<file path="src/rtl/uart_pkg.sv">
// Shared types and helpers for the UART transmit path (and the future receive side).
package uart_pkg;

  typedef enum logic [1:0] {
    PAR_NONE = 2'b00,
    PAR_EVEN = 2'b01,
    PAR_ODD  = 2'b10
  } parity_e;

  typedef enum logic [2:0] {
    IDLE,
    START,
    DATA,
    PARITY,
    STOP
  } tx_state_e;

  localparam int MIN_NBITS = 5;

  // Out-of-range frame lengths are pulled back into [MIN_NBITS, max_n].
  function automatic logic [3:0] clamp_nbits(input logic [3:0] n, input logic [3:0] max_n);
    if (n < 4'(MIN_NBITS)) return 4'(MIN_NBITS);
    if (n > max_n) return max_n;
    return n;
  endfunction

endpackage

</file>
<file path="src/rtl/uart_sync_fifo.sv">
// Synchronous FIFO with registered level/full/empty and fall-through read data.
module uart_sync_fifo #(
  parameter int WIDTH = 8,
  parameter int DEPTH = 16
) (
  input  logic                   clk,
  input  logic                   rst_n,
  input  logic                   push,
  input  logic                   pop,
  input  logic [WIDTH-1:0]       wdata,
  output logic [WIDTH-1:0]       rdata,
  output logic                   full,
  output logic                   empty,
  output logic [$clog2(DEPTH):0] level
);

  localparam int AW = $clog2(DEPTH);
  localparam logic [AW:0] FULL_LVL = (AW+1)'(DEPTH);

  logic [WIDTH-1:0] mem [DEPTH];
  logic [AW-1:0]    wr_ptr;
  logic [AW-1:0]    rd_ptr;
  logic [AW:0]      level_nxt;
  logic             do_push;
  logic             do_pop;

  // A push into a full FIFO is legal only when a pop frees a slot in the same cycle.
  assign do_pop  = pop && !empty;
  assign do_push = push && (!full || do_pop);
  assign rdata   = mem[rd_ptr];

  always_comb begin
    level_nxt = level;
    if (do_push && !do_pop)
      level_nxt = level + 1'b1;
    else if (do_pop && !do_push)
      level_nxt = level - 1'b1;
  end

  always_ff @(posedge clk) begin
    if (!rst_n) begin
      wr_ptr <= '0;
      rd_ptr <= '0;
      level  <= '0;
      full   <= 1'b0;
      empty  <= 1'b1;
    end else begin
      if (do_push) wr_ptr <= wr_ptr + 1'b1;
      if (do_pop)  rd_ptr <= rd_ptr + 1'b1;
      level <= level_nxt;
      full  <= (level_nxt == FULL_LVL);
      empty <= (level_nxt == '0);
    end
  end

  always_ff @(posedge clk) begin
    if (do_push) mem[wr_ptr] <= wdata;
  end

endmodule

</file>
<file path="src/rtl/uart_tx_buf.sv">
// Buffered UART transmitter: AXIS sink -> FIFO -> serialiser with runtime frame format.
// Optional line break generation (brk_i) is enabled by defining UART_TX_BREAK_EN.
//
// state  | meaning
// IDLE   | line high (or held low during break), waiting for a FIFO word
// START  | start bit, line low for one bit time
// DATA   | nbits data bits, LSB first
// PARITY | parity bit, only when parity is enabled
// STOP   | one or two stop bits, line high
module uart_tx_buf
  import uart_pkg::*;
#(
  parameter int DATA_WIDTH = 8,
  parameter int FIFO_DEPTH = 16,
  parameter int DIV_WIDTH  = 17
) (
  input  logic                        clk_i,
  input  logic                        rst_n_i,
`ifdef UART_TX_BREAK_EN
  input  logic                        brk_i,
`endif
  input  logic [DATA_WIDTH-1:0]       slv_axis_tdata_i,
  input  logic                        slv_axis_tvalid_i,
  output logic                        slv_axis_tready_o,
  input  logic [DIV_WIDTH-1:0]        cfg_div_i,
  input  logic [3:0]                  cfg_nbits_i,
  input  logic [1:0]                  cfg_parity_i,
  input  logic                        cfg_stop2_i,
  output logic                        tx_o,
  output logic                        busy_o,
  output logic [$clog2(FIFO_DEPTH):0] fifo_level_o
);

  logic [DATA_WIDTH-1:0] fifo_rdata;
  logic                  fifo_full;
  logic                  fifo_empty;
  logic                  fifo_push;
  logic                  fifo_pop;
  logic                  brk;

  tx_state_e             state;
  logic [DATA_WIDTH-1:0] shift_q;
  logic [3:0]            bit_cnt_q;
  logic [DIV_WIDTH-1:0]  timer_q;
  logic [DIV_WIDTH-1:0]  div_m1_q;
  logic                  par_en_q;
  logic                  par_bit_q;
  logic                  stop2_q;
  logic                  stop_cnt_q;

  logic [3:0]            nbits_ld;
  logic [DIV_WIDTH-1:0]  div_m1_ld;
  logic                  par_en_ld;
  logic                  par_bit_ld;
  logic                  bit_done;
  logic                  frame_end;

`ifdef UART_TX_BREAK_EN
  assign brk = brk_i;
`else
  assign brk = 1'b0;
`endif

  assign slv_axis_tready_o = !fifo_full;
  assign fifo_push = slv_axis_tvalid_i && !fifo_full;
  assign bit_done  = (timer_q == '0);
  assign frame_end = (state == STOP) && bit_done && !stop_cnt_q;
  // Popping at the last stop cycle chains the next frame with no idle gap.
  assign fifo_pop  = !fifo_empty && (((state == IDLE) && !brk) || frame_end);

  uart_sync_fifo #(
    .WIDTH (DATA_WIDTH),
    .DEPTH (FIFO_DEPTH)
  ) u_fifo (
    .clk   (clk_i),
    .rst_n (rst_n_i),
    .push  (fifo_push),
    .pop   (fifo_pop),
    .wdata (slv_axis_tdata_i),
    .rdata (fifo_rdata),
    .full  (fifo_full),
    .empty (fifo_empty),
    .level (fifo_level_o)
  );

  // Frame parameters captured at pop time; mid-frame config changes wait for the next frame.
  always_comb begin
    nbits_ld   = clamp_nbits(cfg_nbits_i, 4'(DATA_WIDTH));
    div_m1_ld  = (cfg_div_i == '0) ? '0 : cfg_div_i - 1'b1;
    par_en_ld  = (cfg_parity_i == PAR_EVEN) || (cfg_parity_i == PAR_ODD);
    par_bit_ld = (cfg_parity_i == PAR_ODD);
    for (int i = 0; i < DATA_WIDTH; i++)
      if (i < int'(nbits_ld)) par_bit_ld ^= fifo_rdata[i];
  end

  always_ff @(posedge clk_i) begin
    if (!rst_n_i) begin
      state      <= IDLE;
      tx_o       <= 1'b1;
      busy_o     <= 1'b0;
      shift_q    <= '0;
      bit_cnt_q  <= '0;
      timer_q    <= '0;
      div_m1_q   <= '0;
      par_en_q   <= 1'b0;
      par_bit_q  <= 1'b0;
      stop2_q    <= 1'b0;
      stop_cnt_q <= 1'b0;
    end else begin
      if (!bit_done) timer_q <= timer_q - 1'b1;
      if (fifo_pop) begin
        state     <= START;
        tx_o      <= 1'b0;
        busy_o    <= 1'b1;
        shift_q   <= fifo_rdata;
        bit_cnt_q <= nbits_ld - 4'd1;
        timer_q   <= div_m1_ld;
        div_m1_q  <= div_m1_ld;
        par_en_q  <= par_en_ld;
        par_bit_q <= par_bit_ld;
        stop2_q   <= cfg_stop2_i;
      end else begin
        case (state)
          IDLE: begin
            tx_o   <= !brk;
            busy_o <= brk;
          end
          START: if (bit_done) begin
            state   <= DATA;
            tx_o    <= shift_q[0];
            shift_q <= shift_q >> 1;
            timer_q <= div_m1_q;
          end
          DATA: if (bit_done) begin
            timer_q <= div_m1_q;
            if (bit_cnt_q != 4'd0) begin
              tx_o      <= shift_q[0];
              shift_q   <= shift_q >> 1;
              bit_cnt_q <= bit_cnt_q - 4'd1;
            end else if (par_en_q) begin
              state <= PARITY;
              tx_o  <= par_bit_q;
            end else begin
              state      <= STOP;
              tx_o       <= 1'b1;
              stop_cnt_q <= stop2_q;
            end
          end
          PARITY: if (bit_done) begin
            state      <= STOP;
            tx_o       <= 1'b1;
            stop_cnt_q <= stop2_q;
            timer_q    <= div_m1_q;
          end
          STOP: if (bit_done) begin
            if (stop_cnt_q) begin
              stop_cnt_q <= 1'b0;
              timer_q    <= div_m1_q;
            end else begin
              state  <= IDLE;
              busy_o <= 1'b0;
            end
          end
          default: state <= IDLE;
        endcase
      end
    end
  end

endmodule
</file>
<file path="config.mk">
export PLATFORM = asap7
export DESIGN_NAME = uart_tx_buf
export DESIGN_NICKNAME = d
export VERILOG_FILES = /design/src/rtl/uart_pkg.sv /design/src/rtl/uart_sync_fifo.sv /design/src/rtl/uart_tx_buf.sv
export SDC_FILE = /design/constraint.sdc
export NUM_CORES = 1
export LEC_CHECK = 0
export ABC_AREA = 1
export CAP_MARGIN = 20
export CORE_ASPECT_RATIO = 1.25
export CORE_MARGIN = 2.5
export CORE_UTILIZATION = 30
export CORNER = TC
export CTS_BUF_LIST = BUFx4_ASAP7_75t_R
export DETAILED_ROUTE_END_ITERATION = 16
export DONT_BUFFER_PORTS = 1
export GPL_ROUTABILITY_DRIVEN = 0
export HOLD_SLACK_MARGIN = 12.0
export MAX_ROUTING_LAYER = M5
export PLACE_DENSITY_LB_ADDON = 0.2
export SLEW_MARGIN = 20
export SYNTH_ARGS = -nofsm -noshare
export SYNTH_HDL_FRONTEND = slang
export SYNTH_SLANG_ARGS = --single-unit
</file>
<file path="constraint.sdc">
# times in ps, capacitances in fF
create_clock -name clk_i -period 720 [get_ports clk_i]
set_input_delay 72 -clock clk_i [delete_from_list [all_inputs] [get_ports clk_i]]
set_output_delay 72 -clock clk_i [all_outputs]
set_load 1 [all_outputs]
</file>
=== Word level (Yosys, flattened, before mapping) ===
Memories as Yosys holds them, arrays and structs flattened. A register that Yosys moved wholly into a read port is not among the register bits.
Cells that the tools add are included.

* $lt $le $gt $ge: 10
* Multiply operators: 0
* Reduce and logical (&&, ||, !) cells: 37
* Equal/unequal tests: 22
* Add/sub/neg operators: 8
* Bitwise gates (word level): 11
* Multiplexer cells: 63
* Div/mod/pow operators: 0
* Shift-type cells: 0

{| class="wikitable"
|+ Operator list
! cell !! number
|-
| 17-bit 2-to-1 mux || 6
|-
| 4-bit 2-to-1 mux || 10
|-
| 17-bit zero test || 2
|-
| 17-bit case mux with 2 select lines || 1
|-
| 17-bit by 1-bit subtractor with 17-bit output, second input constant || 2
|-
| 8-bit 2-to-1 mux || 4
|-
| 1-bit 2-to-1 mux || 28
|-
| 3-bit 2-to-1 mux || 7
|-
| 3-bit by 2-bit != test with 1-bit output, second input constant || 7
|-
| 7-bit AND reduction || 3
|-
| 3-bit by 4-bit less-than comparator with 1-bit output, first input constant || 4
|-
| 8-bit case mux with 2 select lines || 1
|-
| 3-bit case mux with 5 select lines || 1
|-
| 2-bit != test, second input constant || 7
|-
| 5-bit 2-to-1 mux || 2
|-
| 3-bit nonzero test || 3
|-
| 4-bit by 1-bit adder with 4-bit output, second input constant || 2
|-
| 1-bit logical AND || 8
|-
| 1-bit by 4-bit less-than comparator with 1-bit output, first input constant || 2
|-
| 2-bit by 4-bit less-than comparator with 1-bit output, first input constant || 2
|-
| 4-bit AND reduction || 2
|-
| 4-bit by 1-bit subtractor with 4-bit output, second input constant || 2
|-
| 1-bit bitwise XOR || 8
|-
| 3-bit by 2-bit equality test with 1-bit output, second input constant || 2
|-
| other kinds (24) || 35
|}

* Output and inout port bits: 8
* Bits in writable memories: 128
* Bits in latches: 0
* Bits in read-only memories: 0
* Memories kept: 1
* Register bits after elaboration: 70
* Logic and storage cells: 169
* Input port bits: 35

{| class="wikitable"
|+ Memory list
! memory !! words !! width !! rd ports !! clocked after memory_dff !! write ports !! RTL line !! source
|-
| u_fifo.mem || 16 || 8 || 1 || 1 || 1 || uart_sync_fifo.sv:20 || <nowiki>logic [WIDTH-1:0] mem [DEPTH];</nowiki>
|}

=== Depth between registers and ports, before layout ===
Gate-level depths: netlist of the first run.

* Word-level depth: 21
* Gate-level depth with buffers: 15
* Depth with buffers taken out: 13

=== Modules after synthesis ===
A second synthesis of the first run with hierarchy kept.

* Cells, all modules: 1428
* Area total of the unflattened synthesis: 168.209 um2

{| class="wikitable"
|+ Modules (own cells, without submodules)
! module !! cells each !! seq. area each (um2) !! area each (um2) !! instances
|-
| uart_sync_fifo || 986 || 42.865 || 112.601 || 1
|-
| uart_tx_buf || 442 || 16.038 || 55.608 || 1
|}

=== Least setup slack after synthesis of the first run ===
No wires, ideal clock.

* Path kind: reg-to-reg
* From: reg timer_q[0]
* To: reg timer_q[2]
* Data required time: 698.4 ps
* Stages on the path, launching flop included: 12
* Clock period less this slack: 340.1 ps
* Path slack: 379.9 ps
* Arrival time: 318.4 ps
* Buffers on the path: 2
* Setup time: 21.6 ps
* Cell sequence: DFFHQNx1 NAND2x2 NOR2x2 NAND2x2 NOR2x2 NAND3x1 AOI21x1 INVx1 BUFx3 BUFx2 OAI21x1 AOI21x1

* Longest elaborated chain between the ends: 6
* Elaborated cells between the ends (all ways): 12
* Classes of those cells: add/sub: 1; mux: 6; reduce/logical: 5

{| class="wikitable"
|+ Ends and longest elaborated chain
! what !! RTL line !! source
|-
| from (decl) || uart_tx_buf.sv:44 || <nowiki>logic [DIV_WIDTH-1:0] timer_q;</nowiki>
|-
| from (signal assigned) || uart_tx_buf.sv:110 || <nowiki>if (!bit_done) timer_q <= timer_q - 1'b1;</nowiki>
|-
| from (signal assigned) || uart_tx_buf.sv:117 || <nowiki>timer_q <= div_m1_ld;</nowiki>
|-
| from (signal assigned) || uart_tx_buf.sv:132 || <nowiki>timer_q <= div_m1_q;</nowiki>
|-
| 17-bit by 1-bit subtractor with 17-bit output or 17-bit zero test (tied branches) || uart_tx_buf.sv:110, uart_tx_buf.sv:66 ||
|-
| 17-bit 2-to-1 mux or 1-bit logical AND (tied branches) || uart_tx_buf.sv:110, uart_tx_buf.sv:67 ||
|-
| 17-bit 2-to-1 mux or 1-bit logical AND (tied branches) || uart_tx_buf.sv:156, uart_tx_buf.sv:67 ||
|-
| 17-bit 2-to-1 mux or 1-bit logical OR (tied branches) || uart_tx_buf.sv:155, uart_tx_buf.sv:69 ||
|-
| 17-bit case mux with 2 select lines or 1-bit logical AND (tied branches) || uart_tx_buf.sv:123, uart_tx_buf.sv:69 ||
|-
| 17-bit 2-to-1 mux * || uart_tx_buf.sv:111 || <nowiki>if (fifo_pop) begin</nowiki>
|}

Every way passes the cells marked *; elsewhere a longest branch is shown, timed or not.
A chain may end at the register's enable or synchronous reset.

==> results of run 1 <==
[metrics by stage]
step | power (mW) | cells
global route | 1.58 | 1415
CTS | 1.53 | 1414
detailed placement | 1.26 | 1332
finish | 1.52 | 1415
floorplan | 1.21 | 1222
global placement | 1.26 | 1332
[layout by cell type, fill, tap and decap left out, types with 15 or more instances in the layout]
| cell type | instances |
|---|---|
| AO21x1 | 220 |
| DFFHQNx1 | 201 |
| NOR2x1 | 171 |
| AOI21x1 | 97 |
| NAND2x1 | 92 |
| INVx1 | 83 |
| BUFx4 | 55 |
| AND2x2 | 42 |
| OAI21x1 | 38 |
| AND3x1 | 37 |
| OA21x2 | 33 |
| BUFx2 | 20 |
| AOI211x1 | 17 |
| NAND3x1 | 15 |
[per-layer routing]
metal / vias up / routed length, um / GRT usage
M7: - / 0 / -
M6: 0 / 0 / -
M5: 0 / 79 / 0.0112
M4: 77 / 153 / 0.0138
M3: 230 / 1800 / 0.117
M2: 5415 / 1390 / 0.111
M1: 4034 / - / -
[layout make-up]
type / count / area share
clock buffers: 55 / 0.0346
clock inverters: 8 / 0.00287
well taps: 186 / 0.0334
flip-flops and latches: 202 / 0.363
multi-input cells: 848 / 0.528
inverters: 89 / 0.0246
repair buffers: 27 / 0.0135
[kinds of logic (layout without fill, tap and decap cells)]
kind of cell	count (synthesis)	count (layout)	share of synthesized area
AO/OA/AOI/OAI	427	427	0.285
XOR/XNOR	25	25	0.0260
buffers and inverters	172	179	0.0670
flip-flops	202	202	0.380
AND/OR/NAND/NOR	396	396	0.242
[worst min path at each step]
stage | startpoint | to | slack [ps] | cells after the start
after global placement | bit_cnt_q[3] | bit_cnt_q[3] | 54 | 1
after global routing | cfg_nbits_i[2] | bit_cnt_q[0] | 12 | 4
final | cfg_nbits_i[2] | bit_cnt_q[0] | 18 | 4
after detailed placement | bit_cnt_q[3] | bit_cnt_q[3] | 54 | 1
after floorplan | stop2_q | stop2_q | 51 | 1
after CTS | cfg_nbits_i[3] | bit_cnt_q[0] | 12 | 4
[registers in the layout, indices dropped and copies added (netlist names), named ones only]
signal	cells
state	3
busy_o	1
timer_q	17
bit_cnt_q	4
tx_o	1
u_fifo.level	5
u_fifo.mem	128
u_fifo.wr_ptr	4
div_m1_q	17
u_fifo.empty	1
par_en_q	1
stop_cnt_q	1
stop2_q	1
u_fifo.rd_ptr	4
u_fifo.full	1
shift_q	8
par_bit_q	1
[where the power goes]
group	internal, mW	switching (mW)
Sequential	0.491	0.0705
Combinational	0.308	0.386
Clock	0.138	0.125
Total	0.936	0.581
[critical path, cell delays in order (launching register included)]
cell,delay [ps]
DFFHQNx2,66
INVx2,70
BUFx6f,56
AOI21x1,17
AOI21x1,19
OAI21x1,24
NAND2x1,20
NAND2x1,24
XNOR2x2,35
NOR2x1,11
OAI21x1,17
AND2x2,23
NAND2x1,10
AOI21x1,11
==> flow_metrics.env, run 1 <==
export IMPL_outcome="finished clean"
export IMPL_grt_start_max_net_pins=67
export IMPL_synth_distinct_cells=40
export IMPL_crit_arrival_ps=518
export IMPL_cts_hold_buffers=19
export IMPL_start_util=0.305
export IMPL_cts_sinks=202
export IMPL_clockBufferDepth=3
export IMPL_synth_area_top_cells="DFFHQNx1 (38%), AO21x1 (12%), NOR2x1 (9.7%), AOI21x1 (7.3%), NAND2x1 (5.2%)"
export IMPL_tns_ps=0
export IMPL_insertion_delay_ps=96
export IMPL_fillers=2378
export IMPL_worst_clock_skew_ps=6.55
export IMPL_nNetsFinal=1242
export IMPL_syn_nets=1257
export IMPL_cts_buffers=39
export IMPL_synthCells=1222
export IMPL_clkTransAtPathRegs_ps=18
export IMPL_htreeDepth=2
export IMPL_period_needed_ps=437
export IMPL_design_area_um2=162
export IMPL_post_place_ws_ps=281
export IMPL_synth_top_cell_area_share=0.380
export IMPL_r2r_end="par_bit_q"
export IMPL_remaining_drc_errors=0
export IMPL_reg2reg_slack_ps=283
export IMPL_ff_latch_area_um2=58.9
export IMPL_rsz0062_at_grt="no"
export IMPL_area_delta_synth_final_pct=4.72
export IMPL_syn_area_um2=155
export IMPL_routed_via_density=6.89
export IMPL_powerDensity_mw_per_mm2=9350
export IMPL_drt_first_pass_iters=4
export IMPL_drtAntennaViolNets=0
export IMPL_grt_pass1_vias=9247
export IMPL_worstMarginPinSlew_ps=178
export IMPL_synth_most_common_cell="AO21x1"
export IMPL_critical_path_class="reg2reg"
export IMPL_fp_row_count=93
export IMPL_diodes=0
export IMPL_cts_tree="built"
export IMPL_crit_end="par_bit_q"
export IMPL_die_h_um=30.4
export IMPL_slew_headroom=0.444
export IMPL_p_leak_nw=133
export IMPL_via_count=9756
export IMPL_cts_repair_resized=0
export IMPL_worst_slack_ps=283
export IMPL_hold_violations=0
export IMPL_worstPathRequired_ps=801
export IMPL_die_area_um2=770
export IMPL_postCtsSetupRepairBufs=0
export IMPL_dieWidth_um=25.3
export IMPL_syn_avg_cell_area_um2=0.127
export IMPL_placed_area_um2=155
export IMPL_finalSetupViolations=0
export IMPL_worstRegToRegCells=13
export IMPL_ys_warn_count=1
export IMPL_endpoint_kind="flop"
export IMPL_first_iter_violations=116
export IMPL_synth_async_reset_ratio=0
export IMPL_port_buffers=0
export IMPL_multi_input_area_um2=85.7
export IMPL_drive_gt1_frac=0.185
export IMPL_cts_root_buf="BUFx4"
export IMPL_synth_ff_type="DFFHQNx1"
export IMPL_hold_slack_ps=18.2
export IMPL_vdd_drop_max_mv=2.47
export IMPL_synth_common_cells="AO21x1 (220), DFFHQNx1 (202), NOR2x1 (171), AOI21x1 (97), NAND2x1 (92)"
export IMPL_cap_viol_max_count=0
export IMPL_post_route_period_util=0.607
export IMPL_utilization=0.319
export IMPL_wire_per_inst_um=2.42
export IMPL_cp_start_kind="flop"
export IMPL_cp_max_fo=33
export IMPL_track_usage=0.0686
export IMPL_routed_wl_um=3420
export IMPL_yosys_register_bits=202
export IMPL_yosysSeqAreaShare=0.380
export IMPL_pin_count=43
export IMPL_grt_pass1_wl_um=5220
export IMPL_dp_hpwl_um=2320
export IMPL_gr_total_overflow=0
export IMPL_synth_top_area_cell="DFFHQNx1"
export IMPL_slew_violations=0
export IMPL_hold_class="in2reg"
export IMPL_fp_coreArea_um2=508
export IMPL_max_freq_mhz=2290
(Power assumes the default switching activity.)
==> run 2, diff against run 1 <==
==> constraint.sdc (replaced) <==
# times in ps, capacitances in fF
create_clock -name clk_i -period 420 [get_ports clk_i]
set_input_delay 42 -clock clk_i [delete_from_list [all_inputs] [get_ports clk_i]]
set_output_delay 42 -clock clk_i [all_outputs]
set_load 1 [all_outputs]
==> flow_metrics.env, run 2 (synthesis gave the netlist of run 1 again) <==
export IMPL_worstMarginPinSlew_ps=182
export IMPL_routed_via_density=6.68
export IMPL_postCtsSetupRepairBufs=0
export IMPL_slew_headroom=0.433
export IMPL_cp_common_cell="AOI21x1"
export IMPL_crit_start="timer_q[0]"
export IMPL_m3_length_um=1810
export IMPL_cts_sinks=202
export IMPL_powerDensity_mw_per_mm2=15600
export IMPL_remaining_drc_errors=0
export IMPL_path_cells="NAND2x2, NOR2x2, NAND2x2, NOR2x2, NAND3x1, AOI21x1, BUFx3, NAND3x1, NAND2x1, AOI21x1, NOR2x1, NAND2x1, AOI21x1, BUFx2"
export IMPL_dp_hpwl_um=2380
export IMPL_vdd_drop_max_mv=3.99
export IMPL_ff_latch_area_um2=58.9
export IMPL_cts_root_buf="BUFx4"
export IMPL_start_util=0.305
export IMPL_slew_violations=0
export IMPL_tns_ps=0
export IMPL_clkTransAtPathRegs_ps=19
export IMPL_drt_first_pass_iters=3
export IMPL_hold_violations=0
export IMPL_cts_tree="built"
export IMPL_die_area_um2=770
export IMPL_p_leak_nw=144
export IMPL_drtAntennaViolNets=0
export IMPL_grt_pass1_wl_um=5410
export IMPL_worstPathRequired_ps=513
export IMPL_worstHoldStart="cfg_nbits_i[3]"
export IMPL_cp_start_kind="flop"
export IMPL_finalSetupViolations=0
export IMPL_dieWidth_um=25.3
export IMPL_critical_path_max_stage_delay_ps=71
export IMPL_via_count=10251
export IMPL_fillers=2456
export IMPL_drive_gt1_frac=0.257
export IMPL_final_common_cell="AO21x1"
export IMPL_hold_class="in2reg"
export IMPL_rsz0062_at_grt="no"
export IMPL_wire_per_inst_um=2.30
export IMPL_grt_pass1_vias=9783
export IMPL_first_iter_violations=174
export IMPL_area_delta_synth_final_pct=10.8
export IMPL_nNetsFinal=1356
export IMPL_critical_path_class="reg2reg"
export IMPL_worstRegToRegCells=14
export IMPL_largest_register="u_fifo.mem"
export IMPL_outcome="finished clean"
export IMPL_crit_cells=14
export IMPL_crit_arrival_ps=486
export IMPL_multi_input_area_um2=85.7
export IMPL_fp_row_count=93
export IMPL_routed_wl_um=3530
export IMPL_drt_m2_wl_um=1440
export IMPL_gr_total_overflow=0
export IMPL_cap_viol_max_count=0
export IMPL_crit_buf_inv=2
export IMPL_largest_register_ffs=128
export IMPL_diodes=0
export IMPL_grt_start_max_net_pins=67
export IMPL_cts_buffers=37
export IMPL_final_cell_mix="AO21x1 (220), DFFHQNx1 (201), NOR2x1 (171), BUFx2 (118), AOI21x1 (97)"
export IMPL_port_buffers=0
export IMPL_reg2reg_slack_ps=26
export IMPL_post_route_period_util=0.937
export IMPL_post_place_ws_ps=47.9
export IMPL_route_top_layer_used="M5"
export IMPL_m4_length_um=185
export IMPL_slowest_stage="DFFHQNx1"
export IMPL_worst_slack_ps=26.4
export IMPL_period_needed_ps=394
export IMPL_htreeDepth=2
export IMPL_fp_coreArea_um2=508
export IMPL_track_usage=0.0714
export IMPL_r2r_start="timer_q[0]"
export IMPL_endpoint_kind="flop"
export IMPL_die_h_um=30.4
export IMPL_top_regs="u_fifo.mem: 128 flops, div_m1_q: 17 flops, timer_q: 17 flops"
export IMPL_cp_max_fo=19
export IMPL_cpLargestDelayFamily="simple AND/OR/NAND/NOR gates"
export IMPL_r2r_end="u_fifo.empty"
export IMPL_worst_clock_skew_ps=8.27
export IMPL_pin_count=43
export IMPL_insertion_delay_ps=98
export IMPL_max_freq_mhz=2540
export IMPL_clockBufferDepth=3
export IMPL_crit_end="u_fifo.empty"
## run 2: cell types whose count changed in the layout (fill, tap and decap cells not counted), sizes merged
cell  before  now
BUF       82  201
## run 2: metrics by stage
stage | instances | hold WS (ps) | power, mW | utilization | instance area [um2]
after CTS | 1533 | 13.0 | 2.69 | 0.337 | 172
after global placement | 1350 | 46.9 | 2.19 | 0.308 | 157
after detailed placement | 1350 | 46.2 | 2.19 | 0.308 | 157
after floorplan | 1222 | 49.2 | 2.07 | - | 155
final | 1534 | 17.1 | 2.67 | 0.338 | 172
after global routing | 1534 | 12.4 | 2.79 | 0.338 | 172
## run 2: how the worst min path moves through the flow
stage | to | slack, ps | cells after the start
floorplan | stop2_q | 49 | 2
global placement | u_fifo.empty | 47 | 1
detailed placement | u_fifo.empty | 46 | 1
CTS | u_fifo.level[1] | 13 | 2
global route | div_m1_q[16] | 12 | 5
finish | par_bit_q | 17 | 7
## run 2: layout make-up
type                       instances  area share
clock inverter                     8     0.00323
multi-input combinational        848       0.499
clock buffer                      58      0.0345
timing repair buffer             143      0.0649
tap                              186      0.0316
inverter                          89      0.0233
sequential                       202       0.343
## run 2: routing by layer
layer,up-vias,GRT usage
M1,4268,-
M2,5632,0.119
M3,280,0.118
M4,71,0.0152
M5,0,0.0123
M6,0,-
M7,-,-
## run 2: where the power goes
part | internal, mW | switching, mW
combinational | 0.563 | 0.685
clock | 0.250 | 0.221
sequential | 0.840 | 0.113
total | 1.65 | 1.02
## run 2: worst min-delay path: stages
cell and delay (ps):
BUFx2 19, OAI21x1 13, AOI21x1 10, OAI21x1 14
NAND2x1 9, AOI21x1 12, AOI21x1 9
## run 2: repair_timing
item,CTS,global route
gates resized for setup,0,0
hold buffers,117,1
hold endpoints to repair,197,1
setup endpoints to repair,0,0
